--- config.mk ---
export PLATFORM = ihp-sg13g2
export DESIGN_NAME = debug_cmd_decoder
export DESIGN_NICKNAME = d
export VERILOG_FILES = /design/src/rtl/debug_cmd_pkg.sv /design/src/rtl/debug_resp_reg.sv /design/src/rtl/debug_cmd_decoder.sv
export SDC_FILE = /design/constraint.sdc
export NUM_CORES = 1
export LEC_CHECK = 0
export BUFFER_PORTS_ARGS = -buffer_cell sg13g2_buf_2
export CAP_MARGIN = 5
export CORE_ASPECT_RATIO = 1.75
export CORE_MARGIN = 24
export CORE_UTILIZATION = 50
export DETAILED_ROUTE_END_ITERATION = 8
export GPL_ROUTABILITY_DRIVEN = 1
export PLACE_DENSITY_LB_ADDON = 0.15
export SETUP_SLACK_MARGIN = 0.02
export SLEW_MARGIN = 15
export SYNTH_ARGS = -nofsm -noshare
export SYNTH_HDL_FRONTEND = slang
export SYNTH_SLANG_ARGS = --single-unit
--- constraint.sdc ---
create_clock -name clk -period 1.7 [get_ports clk]
set_clock_uncertainty 0.05 [all_clocks]
set_input_delay 0.085 -clock clk [delete_from_list [all_inputs] [get_ports clk]]
set_output_delay 0.085 -clock clk [all_outputs]
set_load 0.1 [all_outputs]
--- src/rtl/debug_cmd_pkg.sv ---
// Shared constants and types for the UART debug command decoder.
package debug_cmd_pkg;

  localparam logic [7:0] OP_STEP  = 8'h73;
  localparam logic [7:0] OP_RUN   = 8'h63;
  localparam logic [7:0] OP_STOP  = 8'h70;
  localparam logic [7:0] OP_RUNN  = 8'h6E;
  localparam logic [7:0] OP_DUMP  = 8'h64;

  localparam logic [7:0] RESP_ACK = 8'h06;
  localparam logic [7:0] RESP_NAK = 8'h15;

  typedef enum logic [2:0] {
    ST_IDLE     = 3'd0,
    ST_CNT_HI   = 3'd1,
    ST_CNT_LO   = 3'd2,
    ST_RUN_N    = 3'd3,
    ST_RUN_FREE = 3'd4
  } state_e;

endpackage

--- src/rtl/debug_resp_reg.sv ---
// One-entry response holding register with a sticky overflow flag.
// Handshake: a byte is transferred on every clock edge where resp_valid_o && resp_ready_i;
// resp_valid_o never drops and resp_data_o never changes while a byte is pending and unaccepted.
module debug_resp_reg (
  input  logic       clk,
  input  logic       reset,
  input  logic       push_valid_i,
  input  logic [7:0] push_data_i,
  input  logic       resp_ready_i,
  output logic [7:0] resp_data_o,
  output logic       resp_valid_o,
  output logic       resp_overflow_o
);

  logic       valid_q, valid_d;
  logic [7:0] data_q, data_d;
  logic       ovf_q, ovf_d;
  logic       accept;

  assign accept = valid_q && resp_ready_i;

  always_comb begin
    valid_d = valid_q;
    data_d  = data_q;
    ovf_d   = ovf_q;
    if (accept) begin
      valid_d = 1'b0;
    end
    // A new byte may replace one that leaves this very cycle; otherwise it is lost.
    if (push_valid_i) begin
      if (!valid_q || accept) begin
        valid_d = 1'b1;
        data_d  = push_data_i;
      end else begin
        ovf_d = 1'b1;
      end
    end
  end

  always_ff @(posedge clk) begin
    if (reset) begin
      valid_q <= 1'b0;
      data_q  <= 8'h00;
      ovf_q   <= 1'b0;
    end else begin
      valid_q <= valid_d;
      data_q  <= data_d;
      ovf_q   <= ovf_d;
    end
  end

  assign resp_data_o     = data_q;
  assign resp_valid_o    = valid_q;
  assign resp_overflow_o = ovf_q;

endmodule

--- src/rtl/debug_cmd_decoder.sv ---
// Host command decoder for the UART debug link: gates the pipeline clock enable, launches
// dumps and answers every command with ACK/NAK. Optional inter-byte timeout: DBG_CMD_TIMEOUT_EN.
module debug_cmd_decoder
  import debug_cmd_pkg::*;
#(
  parameter int CNT_W       = 16,
  parameter int TIMEOUT_CYC = 50000000,
  parameter int TIMEOUT_W   = 26
) (
  input  logic             clk,
  input  logic             reset,
  input  logic [7:0]       rx_data,
  input  logic             rx_done_tick,
  input  logic             dump_busy,
  output logic             clk_en,
  output logic             dump_start,
  output logic [7:0]       resp_data,
  output logic             resp_valid,
  input  logic             resp_ready,
  output logic             resp_overflow,
  output logic [CNT_W-1:0] run_remaining,
  output state_e           dbg_state
);

  state_e           state_q, state_d;
  logic             clk_en_q, clk_en_d;
  logic             dump_start_q, dump_start_d;
  logic [CNT_W-1:0] run_rem_q, run_rem_d;
  logic [7:0]       cnt_hi_q, cnt_hi_d;
  logic [7:0]       pend_q, pend_d;
  logic             pend_valid_q, pend_valid_d;
  logic             push_valid;
  logic [7:0]       push_data;
  logic             byte_vld;
  logic [7:0]       byte_val;
  logic [15:0]      frame_cnt;
  logic             run_done;
  logic             in_frame;
  logic             tmo_hit;

  // A byte that lands on the run-N completion cycle is replayed one cycle later in IDLE.
  assign byte_vld  = pend_valid_q | rx_done_tick;
  assign byte_val  = pend_valid_q ? pend_q : rx_data;
  assign frame_cnt = {cnt_hi_q, byte_val};
  assign run_done  = (state_q == ST_RUN_N) && (run_rem_q == CNT_W'(1));
  assign in_frame  = (state_q == ST_CNT_HI) || (state_q == ST_CNT_LO);

`ifdef DBG_CMD_TIMEOUT_EN
  logic [TIMEOUT_W-1:0] tmo_q, tmo_d;

  assign tmo_hit = in_frame && !byte_vld && (tmo_q == TIMEOUT_W'(TIMEOUT_CYC - 1));

  always_comb begin
    tmo_d = '0;
    if (in_frame && !byte_vld && !tmo_hit) begin
      tmo_d = tmo_q + 1'b1;
    end
  end

  always_ff @(posedge clk) begin
    if (reset) begin
      tmo_q <= '0;
    end else begin
      tmo_q <= tmo_d;
    end
  end
`else
  logic unused_tmo;
  assign tmo_hit    = 1'b0;
  assign unused_tmo = ^{in_frame, TIMEOUT_W'(TIMEOUT_CYC)};
`endif

  always_ff @(posedge clk) begin
    if (reset) begin
      state_q <= ST_IDLE;
    end else begin
      state_q <= state_d;
    end
  end

  always_comb begin
    state_d = state_q;
    case (state_q)
      ST_IDLE: begin
        if (byte_vld) begin
          if (byte_val == OP_RUN) begin
            state_d = ST_RUN_FREE;
          end else if (byte_val == OP_RUNN) begin
            state_d = ST_CNT_HI;
          end
        end
      end
      ST_CNT_HI: begin
        if (tmo_hit) begin
          state_d = ST_IDLE;
        end else if (byte_vld) begin
          state_d = ST_CNT_LO;
        end
      end
      ST_CNT_LO: begin
        if (tmo_hit) begin
          state_d = ST_IDLE;
        end else if (byte_vld) begin
          state_d = (frame_cnt == 16'd0) ? ST_IDLE : ST_RUN_N;
        end
      end
      ST_RUN_N: begin
        if (run_done || (byte_vld && byte_val == OP_STOP)) begin
          state_d = ST_IDLE;
        end
      end
      ST_RUN_FREE: begin
        if (byte_vld && byte_val == OP_STOP) begin
          state_d = ST_IDLE;
        end
      end
      default: state_d = ST_IDLE;
    endcase
  end

  always_comb begin
    clk_en_d     = 1'b0;
    dump_start_d = 1'b0;
    run_rem_d    = run_rem_q;
    cnt_hi_d     = cnt_hi_q;
    pend_d       = pend_q;
    pend_valid_d = 1'b0;
    push_valid   = 1'b0;
    push_data    = RESP_NAK;
    case (state_q)
      ST_IDLE: begin
        if (byte_vld) begin
          push_valid = 1'b1;
          case (byte_val)
            OP_STEP: begin
              clk_en_d  = 1'b1;
              push_data = RESP_ACK;
            end
            OP_RUN: begin
              clk_en_d  = 1'b1;
              push_data = RESP_ACK;
            end
            OP_STOP: push_data = RESP_ACK;
            OP_RUNN: push_valid = 1'b0;
            OP_DUMP: begin
              if (!dump_busy) begin
                dump_start_d = 1'b1;
                push_data    = RESP_ACK;
              end
            end
            default: push_data = RESP_NAK;
          endcase
        end
      end
      ST_CNT_HI: begin
        if (tmo_hit) begin
          push_valid = 1'b1;
        end else if (byte_vld) begin
          cnt_hi_d = byte_val;
        end
      end
      ST_CNT_LO: begin
        if (tmo_hit) begin
          push_valid = 1'b1;
        end else if (byte_vld) begin
          if (frame_cnt == 16'd0) begin
            push_valid = 1'b1;
          end else begin
            clk_en_d  = 1'b1;
            run_rem_d = CNT_W'(frame_cnt);
          end
        end
      end
      ST_RUN_N: begin
        if (run_done) begin
          run_rem_d  = '0;
          push_valid = 1'b1;
          push_data  = RESP_ACK;
          if (byte_vld) begin
            pend_d       = byte_val;
            pend_valid_d = 1'b1;
          end
        end else if (byte_vld && byte_val == OP_STOP) begin
          run_rem_d  = '0;
          push_valid = 1'b1;
          push_data  = RESP_ACK;
        end else begin
          clk_en_d   = 1'b1;
          run_rem_d  = run_rem_q - 1'b1;
          push_valid = byte_vld;
        end
      end
      ST_RUN_FREE: begin
        if (byte_vld && byte_val == OP_STOP) begin
          push_valid = 1'b1;
          push_data  = RESP_ACK;
        end else begin
          clk_en_d   = 1'b1;
          push_valid = byte_vld;
        end
      end
      default: ;
    endcase
  end

  always_ff @(posedge clk) begin
    if (reset) begin
      clk_en_q     <= 1'b0;
      dump_start_q <= 1'b0;
      run_rem_q    <= '0;
      cnt_hi_q     <= 8'h00;
      pend_q       <= 8'h00;
      pend_valid_q <= 1'b0;
    end else begin
      clk_en_q     <= clk_en_d;
      dump_start_q <= dump_start_d;
      run_rem_q    <= run_rem_d;
      cnt_hi_q     <= cnt_hi_d;
      pend_q       <= pend_d;
      pend_valid_q <= pend_valid_d;
    end
  end

  debug_resp_reg u_resp (
    .clk            (clk),
    .reset          (reset),
    .push_valid_i   (push_valid),
    .push_data_i    (push_data),
    .resp_ready_i   (resp_ready),
    .resp_data_o    (resp_data),
    .resp_valid_o   (resp_valid),
    .resp_overflow_o(resp_overflow)
  );

  assign clk_en        = clk_en_q;
  assign dump_start    = dump_start_q;
  assign run_remaining = run_rem_q;
  assign dbg_state     = state_q;

endmodule
==> Implementation_results.wiki, run 1 <==
{| class="wikitable"
! Metric !! Value
|-
| Avg Inst Size Synth || 13.7 um^2
|-
| Gate count after technology mapping || approximately 380
|-
| Residual antenna-violating net count after detailed routing || 0
|-
| Pins over their fanout limit || 0
|-
| Die Span X || 125 um
|-
| Crit path DAT || 1.62 ns
|-
| Antenna violations before repair || 0
|-
| Wire length of the first global-routing pass || 17900 um
|-
| Setup WS post-layout || 0.143 ns
|-
| Worst Max-Slew Pin Slew || 0.251 ns
|-
| Total track usage || approximately 7.0%
|-
| Kind of critical path || register to register
|-
| Total iterations of the first detailed-routing run || 4
|-
| Overall die height || 183 um
|-
| Via total after detailed routing || between 2000 and 3000
|-
| Post-Synthesis Cell Area || 0.00519 mm^2
|-
| Clock root cell || sg13g2_buf_4
|-
| Remaining Overflow, GRT || 0
|-
| Count of cell types in the netlist || 31
|-
| Shortest clock period the worst path allows after layout || 1.56 ns
|-
| Pins Over Slew Limit || 0
|-
| Area overhead of the layout relative to synthesis || 19.9%
|-
| Hold path cells || 3
|-
| Max H-tree Level || 3
|-
| Maximum capacitance violations || 0
|-
| Required time of the critical path || 1.76 ns
|-
| Cell Rows || 35
|-
| Largest fanout on the critical path || 8
|-
| Worst Hold Margin || 0.0191 ns
|-
| Type of element launching the critical path || register
|-
| Share of total power in sequential cells || 68.0%
|-
| Reg-to-reg startpoint || pend_valid_q
|-
| Latest clock arrival within the worst-skew pair || 0.23 ns
|-
| Most used cells in the layout excluding fill and tap cells || 48 x sg13g2_o21ai_1, 44 x sg13g2_buf_2, 43 x sg13g2_dfrbpq_1, 43 x sg13g2_tiehi
|-
| Vias per inst || 5.97
|-
| Path depth of the worst reg2reg path || 9
|-
| Die area || around 0.023 mm^2
|-
| Combinational share of power || 10.6%
|-
| Post-layout power || just over 2 mW
|-
| Metal2 routed wirelength after detailed routing || 6510 um
|-
| Fin. Hold Viols || 0
|-
| Result of the run || completed
|-
| Io pins || 44
|-
| Internal power summed over all cells || 1.65 mW
|-
| Post-layout net count || 509
|-
| Buffers from clock root to sink, at most || 2
|-
| Count of buffers inserted at the top-level ports || 39
|-
| Final core area utilization || about three fifths
|-
| Max transition margin || 90.0%
|-
| Clock transition at the register clock pins on the worst setup and hold paths after CTS || 0.05 ns
|-
| Worst vdd ir || roughly 3.4 mV
|-
| Vias in the first global route || 2686
|-
| Number of setup violations in the final report || 0
|-
| Register bit total from synthesis || 43
|-
| Startpoint of the most critical hold path || rx_data[3]
|-
| Total number of clock tree sinks || between 40 and 50
|-
| Number of antenna diodes || 0
|-
| RSZ-0062 raised after global routing || false
|-
| Share of total power consumed by net switching || 19.4%
|-
| Part of the power in the clock network || 21.5%
|-
| Min-Delay Endpoint || pend_q[3]
|-
| Top layer in use || Metal4
|-
| CTS tree || built
|-
| Pleak || 268 nW
|-
| TritonCTS buffer count || 9
|-
| Routed wl Metal3 || 3940 um
|-
| Count of warnings emitted by yosys || 1
|-
| Crit Reg-Reg Endpoint || dbg_state[0]
|-
| Area of the core || 0.0102 mm^2
|-
| Fmax || 0.642 GHz
|-
| Fraction of the cycle the final worst path needs || 91.6%
|-
| Kind of end point of the critical path || register
|-
| Initial cell density of the core || 51.1%
|-
| HPWL after detailed placement || 9120 um
|-
| Iteration-0 DRC Markers || 267
|-
| Filler Cell Count || 572
|-
| Mean routed wirelength per cell || ~23 um
|-
| Routability Congestion || between 0.4 and 0.5
|-
| Share of cells above drive strength 1 || 12.8%
|-
| Total wirelength of the detailed-routed design || 11300 um
|-
| P per Cell Area || 328 mW/mm^2
|-
| Total negative setup slack || 0 ns
|-
| # DRC || 0
|-
| Leading cell type in the layout, fill and taps excluded || sg13g2_o21ai_1
|-
| Largest net degree at the start of global routing || 9
|-
| Min-Delay Path Class || primary input to register
|-
| Routed length on Metal4 || 834 um
|-
| Sequential fraction of the synthesis area || 40.6%
|-
| Worst slack after detailed placement || 0.0353 ns
|-
| Switching power of the nets || approximately 0.40 mW
|-
| Register-to-register path setup slack || 0.14 ns
|-
| Well tap count || 0
|}
per-stage QoR:
stage / instances / instance area, um^2
finish: 499 / 6230
global route: 499 / 6230
CTS: 494 / 6170
detailed placement: 476 / 5950
global placement: 476 / 5950
floorplan: 423 / 5520
what timing repair did:
item,in CTS,in global routing
setup buffers,0,5
hold endpoints to repair,5,0
pin swaps,1,4
resized for setup,0,4
hold buffers,4,0
setup endpoints to repair,1,22
power groups by stage:
stage / registers, mW / clock network, mW / logic, mW
6_report: 1.39 / 0.438 / 0.216
5_1_grt: 1.39 / 0.500 / 0.233
3_5_place_dp: 1.41 / 0 / 0.205
2_1_floorplan: 1.45 / 0 / 0.116
4_1_cts: 1.39 / 0.456 / 0.211
3_3_place_gp: 1.41 / 0 / 0.204
cells by family (layout without fill, tap and decap cells):
logic type             Yosys count  after routing  share of synthesized area [%]
buffers and inverters           41            117                           6.15
and+or+nand+nor                187            187                           32.8
DFF                             43             43                           40.6
muxes                            5              5                           1.75
other                            2             47                          0.279
AOI/OAI and AO/OA              100            100                           18.5
sequential cells by signal, indices dropped and copies added, names as in the netlist:
signal,cells
pend_valid_q,1
dump_start,1
cnt_hi_q,8
u_resp.resp_overflow_o,1
u_resp.resp_valid_o,1
run_remaining,16
pend_q,8
clk_en,1
dbg_state,3
u_resp.resp_data_o,3
worst max-delay path by stage:
stage	startpoint	to	slack (ns)	depth (start not counted)
finish	pend_valid_q	dbg_state[0]	0.14	9
floorplan	dbg_state[2]	dbg_state[0]	0.03	8
global route	pend_valid_q	run_remaining[10]	0.04	10
global placement	pend_valid_q	u_resp.resp_data_o[0]	0.07	8
CTS	pend_valid_q	u_resp.resp_data_o[0]	0.03	8
detailed placement	pend_valid_q	u_resp.resp_data_o[0]	0.04	8
cell usage after synthesis:
cell type        count  area share [%]
sg13g2_tiehi         1            0.14
sg13g2_nand2b_1      4            0.70
sg13g2_inv_1        13             1.4
sg13g2_a22oi_1       4            0.84
sg13g2_nor4_2        3             1.3
sg13g2_dfrbpq_1     43              41
sg13g2_tielo         1            0.14
sg13g2_buf_8         2            0.91
sg13g2_and4_1        2            0.56
sg13g2_nor2b_1      16             2.8
sg13g2_or2_1         6             1.0
sg13g2_nor2_1       41             5.7
sg13g2_nand2_1      28             3.9
sg13g2_and2_1       16             2.8
sg13g2_nor4_1       15             3.1
sg13g2_and3_1        1            0.24
sg13g2_buf_1        19             2.7
sg13g2_o21ai_1      48             8.4
sg13g2_nand3b_1      2            0.49
sg13g2_nand3_1       8             1.4
sg13g2_mux2_1        5             1.7
sg13g2_or3_1         1            0.24
sg13g2_or4_1         4             1.1
sg13g2_a21oi_2       1            0.28
sg13g2_nor3_2        2            0.63
sg13g2_a221oi_1      5             1.4
sg13g2_buf_2         7             1.2
sg13g2_a21o_1        4            0.98
sg13g2_nor3_1       37             6.5
sg13g2_nor2b_2       1            0.24
sg13g2_a21oi_1      38             6.6
routing by layer:
metal / track usage [%] / vias up
Metal5: 0 / -
Metal4: 0 / 0
Metal3: 8.02 / 105
Metal2: 21.6 / 1315
Metal1: - / 1560
worst max-delay path, cell delays in order (launching register included):
cell	delay, ns
sg13g2_dfrbpq_1	0.25
sg13g2_buf_2	0.16
sg13g2_buf_1	0.10
sg13g2_or2_1	0.08
sg13g2_nand2_1	0.06
sg13g2_nor4_2	0.18
sg13g2_buf_1	0.14
sg13g2_nor3_1	0.08
sg13g2_nor3_2	0.16
sg13g2_mux2_1	0.19
cell type report:
type	instances	area [um^2]	area share, %
Clock buffer	9	131	2.10
Clock inverter	5	27.2	0.437
Inverter	13	70.8	1.14
Multi-Input combinational cell	292	2770	44.4
Sequential cell	43	2110	33.8
Tie cell	47	341	5.47
Timing Repair Buffer	90	786	12.6
(Power assumes the default switching activity.)
==> run 2: changes to the inputs <==
--- a/config.mk
+++ b/config.mk
@@ -9,7 +9,7 @@
 export CAP_MARGIN = 5
 export CORE_ASPECT_RATIO = 1.75
 export CORE_MARGIN = 24
-export CORE_UTILIZATION = 50
+export CORE_UTILIZATION = 40
 export DETAILED_ROUTE_END_ITERATION = 8
 export GPL_ROUTABILITY_DRIVEN = 1
 export PLACE_DENSITY_LB_ADDON = 0.15
==> run 2 against run 1 <==
  * Via count up 1.0%
  * Worst setup slack worse by 0.022 ns
  * Critical path depth fell by 2
  * Highest routed layer unchanged
  * Final cell count is 0.20% lower
  * Clock power increased by 55%
  * Routed wire length is 5.0% higher
  * Largest cell class unchanged
  * Combinational power fell by 3%
  * First-iteration DRC count is 13% higher
  * Worst hold slack improved by 0.021 ns
  * Maximum frequency is 1.4% lower
==> Implementation_results.wiki, run 2 (synthesis results as in run 1) <==
{| class="wikitable"
! Metric !! Value
|-
| Slowest stage cell on the critical path || sg13g2_dfrbpq_1
|-
| Shortest clock period the worst path allows after layout || 1.58 ns (+0.0225 ns)
|-
| Worst Hold Margin || 0.0396 ns (+0.0206 ns)
|-
| Leading cell type in the layout, fill and taps excluded || sg13g2_o21ai_1
|-
| Buffers from clock root to sink, at most || 2 (unchanged)
|-
| TritonCTS buffer count || 9 (unchanged)
|-
| Pins over their fanout limit || 0 (unchanged)
|-
| Routability Congestion || 0.488 (-1.9%)
|-
| Inst Count DP || 478 (+0.42%)
|-
| Largest net degree at the start of global routing || 9 (unchanged)
|-
| # DRC || 0 (unchanged)
|-
| Antenna violations before repair || 0 (unchanged)
|-
| Path depth of the worst reg2reg path || 7 (-2)
|-
| Top layer in use || Metal4
|-
| Clock root cell || sg13g2_buf_8
|-
| Result of the run || completed
|-
| Vias in the first global route || 2807 (+4.5%)
|-
| Max transition margin || 90.2% (+0.25 points)
|-
| Initial cell density of the core || 41.0% (-10 points)
|-
| Total number of clock tree sinks || 43 (unchanged)
|-
| End of the critical path || dbg_state[2]
|-
| RSZ-0062 raised after global routing || false
|-
| Fmax || 0.633 GHz (-1.4%)
|-
| Total iterations of the first detailed-routing run || 4 (unchanged)
|-
| Clock transition at the register clock pins on the worst setup and hold paths after CTS || 0.03 ns (-0.02 ns)
|-
| Pleak || 420 nW (+57%)
|-
| Largest fanout on the critical path || 7 (-1)
|-
| CTS tree || built
|-
| Total wirelength of the detailed-routed design || 11900 um (+5.0%)
|-
| Routed length on Metal4 || 866 um (+3.8%)
|-
| Min-Delay Path Class || primary input to register
|-
| Well tap count || 0 (unchanged)
|-
| Worst vdd ir || 3.31 mV (-1.6%)
|-
| Post-layout power || 2.28 mW (+12%)
|-
| Max H-tree Level || 3 (unchanged)
|-
| Filler Cell Count || 785 (+37%)
|-
| Post-layout instance count excluding filler cells || 498 (-0.20%)
|-
| Iteration-0 DRC Markers || 302 (+13%)
|-
| Metal2 routed wirelength after detailed routing || 6730 um (+3.3%)
|-
| Die area || 0.0267 mm^2 (+17%)
|-
| Area overhead of the layout relative to synthesis || 20.8%
|-
| Number of antenna diodes || 0 (unchanged)
|-
| HPWL after detailed placement || 9440 um (+3.5%)
|-
| Ordered list of cells on the worst path || buf_1 > buf_2 > nand3b_1 > a221oi_1 > nor3_1 > nor3_2 > mux2_1
|-
| Post-layout net count || 508 (-0.20%)
|-
| Startpoint of the most critical hold path || reset
|-
| Register-to-register path setup slack || 0.12 ns (-0.02 ns)
|-
| Kind of end point of the critical path || register
|-
| Cell Rows || 39 (+11%)
|-
| Latest clock arrival within the worst-skew pair || 0.18 ns (-0.05 ns)
|-
| Number of setup violations in the final report || 0 (unchanged)
|-
| Type of element launching the critical path || register
|-
| Count of buffers inserted at the top-level ports || 39 (unchanged)
|-
| Number of flip-flops under the largest register name || 16 (unchanged)
|-
| Routed wl Metal3 || 4260 um (+7.9%)
|-
| P per Cell Area || 364 mW/mm^2 (+11%)
|-
| Most used cells in the layout excluding fill and tap cells || 48 x sg13g2_o21ai_1, 47 x sg13g2_buf_2, 43 x sg13g2_dfrbpq_1, 43 x sg13g2_tiehi, 41 x sg13g2_nor2_1
|-
| Io pins || 44 (unchanged)
|-
| Worst Max-Slew Pin Slew || 0.245 ns (-0.00639 ns)
|-
| Maximum capacitance violations || 0 (unchanged)
|-
| Total track usage || 6.35% (-0.64 points)
|-
| Wire length of the first global-routing pass || 18500 um (+3.7%)
|-
| Pins Over Slew Limit || 0 (unchanged)
|-
| Overall die height || 199 um (+8.7%)
|-
| Die Span X || 134 um (+7.3%)
|-
| Vias per inst || 6.05 (+1.2%)
|-
| Fin. Hold Viols || 0 (unchanged)
|-
| Mean routed wirelength per cell || 23.8 um (+5.2%)
|-
| Crit Reg-Reg Endpoint || dbg_state[2]
|-
| Residual antenna-violating net count after detailed routing || 0 (unchanged)
|-
| Share of cells above drive strength 1 || 13.5% (+0.63 points)
|-
| Via total after detailed routing || 3011 (+1.0%)
|-
| Remaining Overflow, GRT || 0 (unchanged)
|-
| Critical path origin || pend_valid_q
|-
| Crit path DAT || 1.59 ns (-0.03 ns)
|-
| Max stage delay on crit path || 0.26 ns (about the same)
|-
| Reg-to-reg startpoint || pend_valid_q
|-
| CTS Hold Bufs || 0 (-4)
|-
| Required time of the critical path || 1.71 ns (-0.05 ns)
|-
| Fraction of the cycle the final worst path needs || 92.9% (+1.3 points)
|-
| Kind of critical path || register to register
|-
| Area of the core || 0.0127 mm^2 (+25%)
|}
==> run 2: changes by cell type in the layout (fill, tap and decap cells not counted) <==
cell | previous run | this run
sg13g2_buf_8 | 1 | 10
sg13g2_buf_4 | 9 | 1
sg13g2_dlygate4sd3_1 | 4 | 0
sg13g2_buf_2 | 44 | 47
sg13g2_buf_1 | 41 | 40
sg13g2_nor3_1 | 36 | 37
sg13g2_nor3_2 | 3 | 2
==> run 2: worst max-delay path: cells and delay by family (launching register included) <==
family	cells	cell delay (ns)
DFF	1	0.26
buffers and inverters	2	0.34
muxes	1	0.19
and+or+nand+nor	3	0.38
AOI/OAI and AO/OA	1	0.24
==> run 2: worst min-delay path by stage <==
stage	to	cells past startpoint
3_3_place_gp	u_resp.resp_data_o[0]	2
6_report	u_resp.resp_data_o[0]	2
3_5_place_dp	u_resp.resp_data_o[0]	2
4_1_cts	u_resp.resp_data_o[0]	2
5_1_grt	u_resp.resp_data_o[0]	2
2_1_floorplan	pend_q[1]	2
==> run 2: metrics by stage <==
stage	TNS (ns)	setup WS (ns)	utilization (%)	cell area, um^2
after global routing	0	0.0185	49.5	6270
after global placement	0	0.0387	47.2	5970
after detailed placement	-0.0171	-0.00518	47.2	5970
final	0	0.120	49.5	6270
after CTS	0	0.0400	49.2	6230
after floorplan	0	0.0289	-	5520
==> run 2: final cells by class <==
type | instances | area [um^2] | area share, %
tie | 47 | 341 | 5.44
timing repair buffer | 89 | 755 | 12.0
sequential | 43 | 2110 | 33.6
multi-input combinational | 292 | 2760 | 44.0
clock buffer | 9 | 212 | 3.38
inverter | 13 | 70.8 | 1.13
clock inverter | 5 | 27.2 | 0.434
==> run 2: what timing repair did <==
item	4_1_cts	5_1_grt
resized for setup	0	3
pin swaps	2	3
endpoints found under the setup margin	13	19
setup buffers	2	4
==> run 2: where the power goes <==
| group | internal (mW) | total, mW | switching, mW |
|---|---|---|---|
| Sequential | 1.39 | 1.39 | 0.00619 |
| Combinational | 0.0553 | 0.209 | 0.154 |
| Clock | 0.398 | 0.679 | 0.281 |
| Total | 1.84 | 2.28 | 0.442 |
==> run 2: routing by layer <==
layer   track usage, %  up-vias
Metal1               -     1560
Metal2            18.5     1332
Metal3            7.99      119
Metal4          0.0865        0
Metal5               0        -
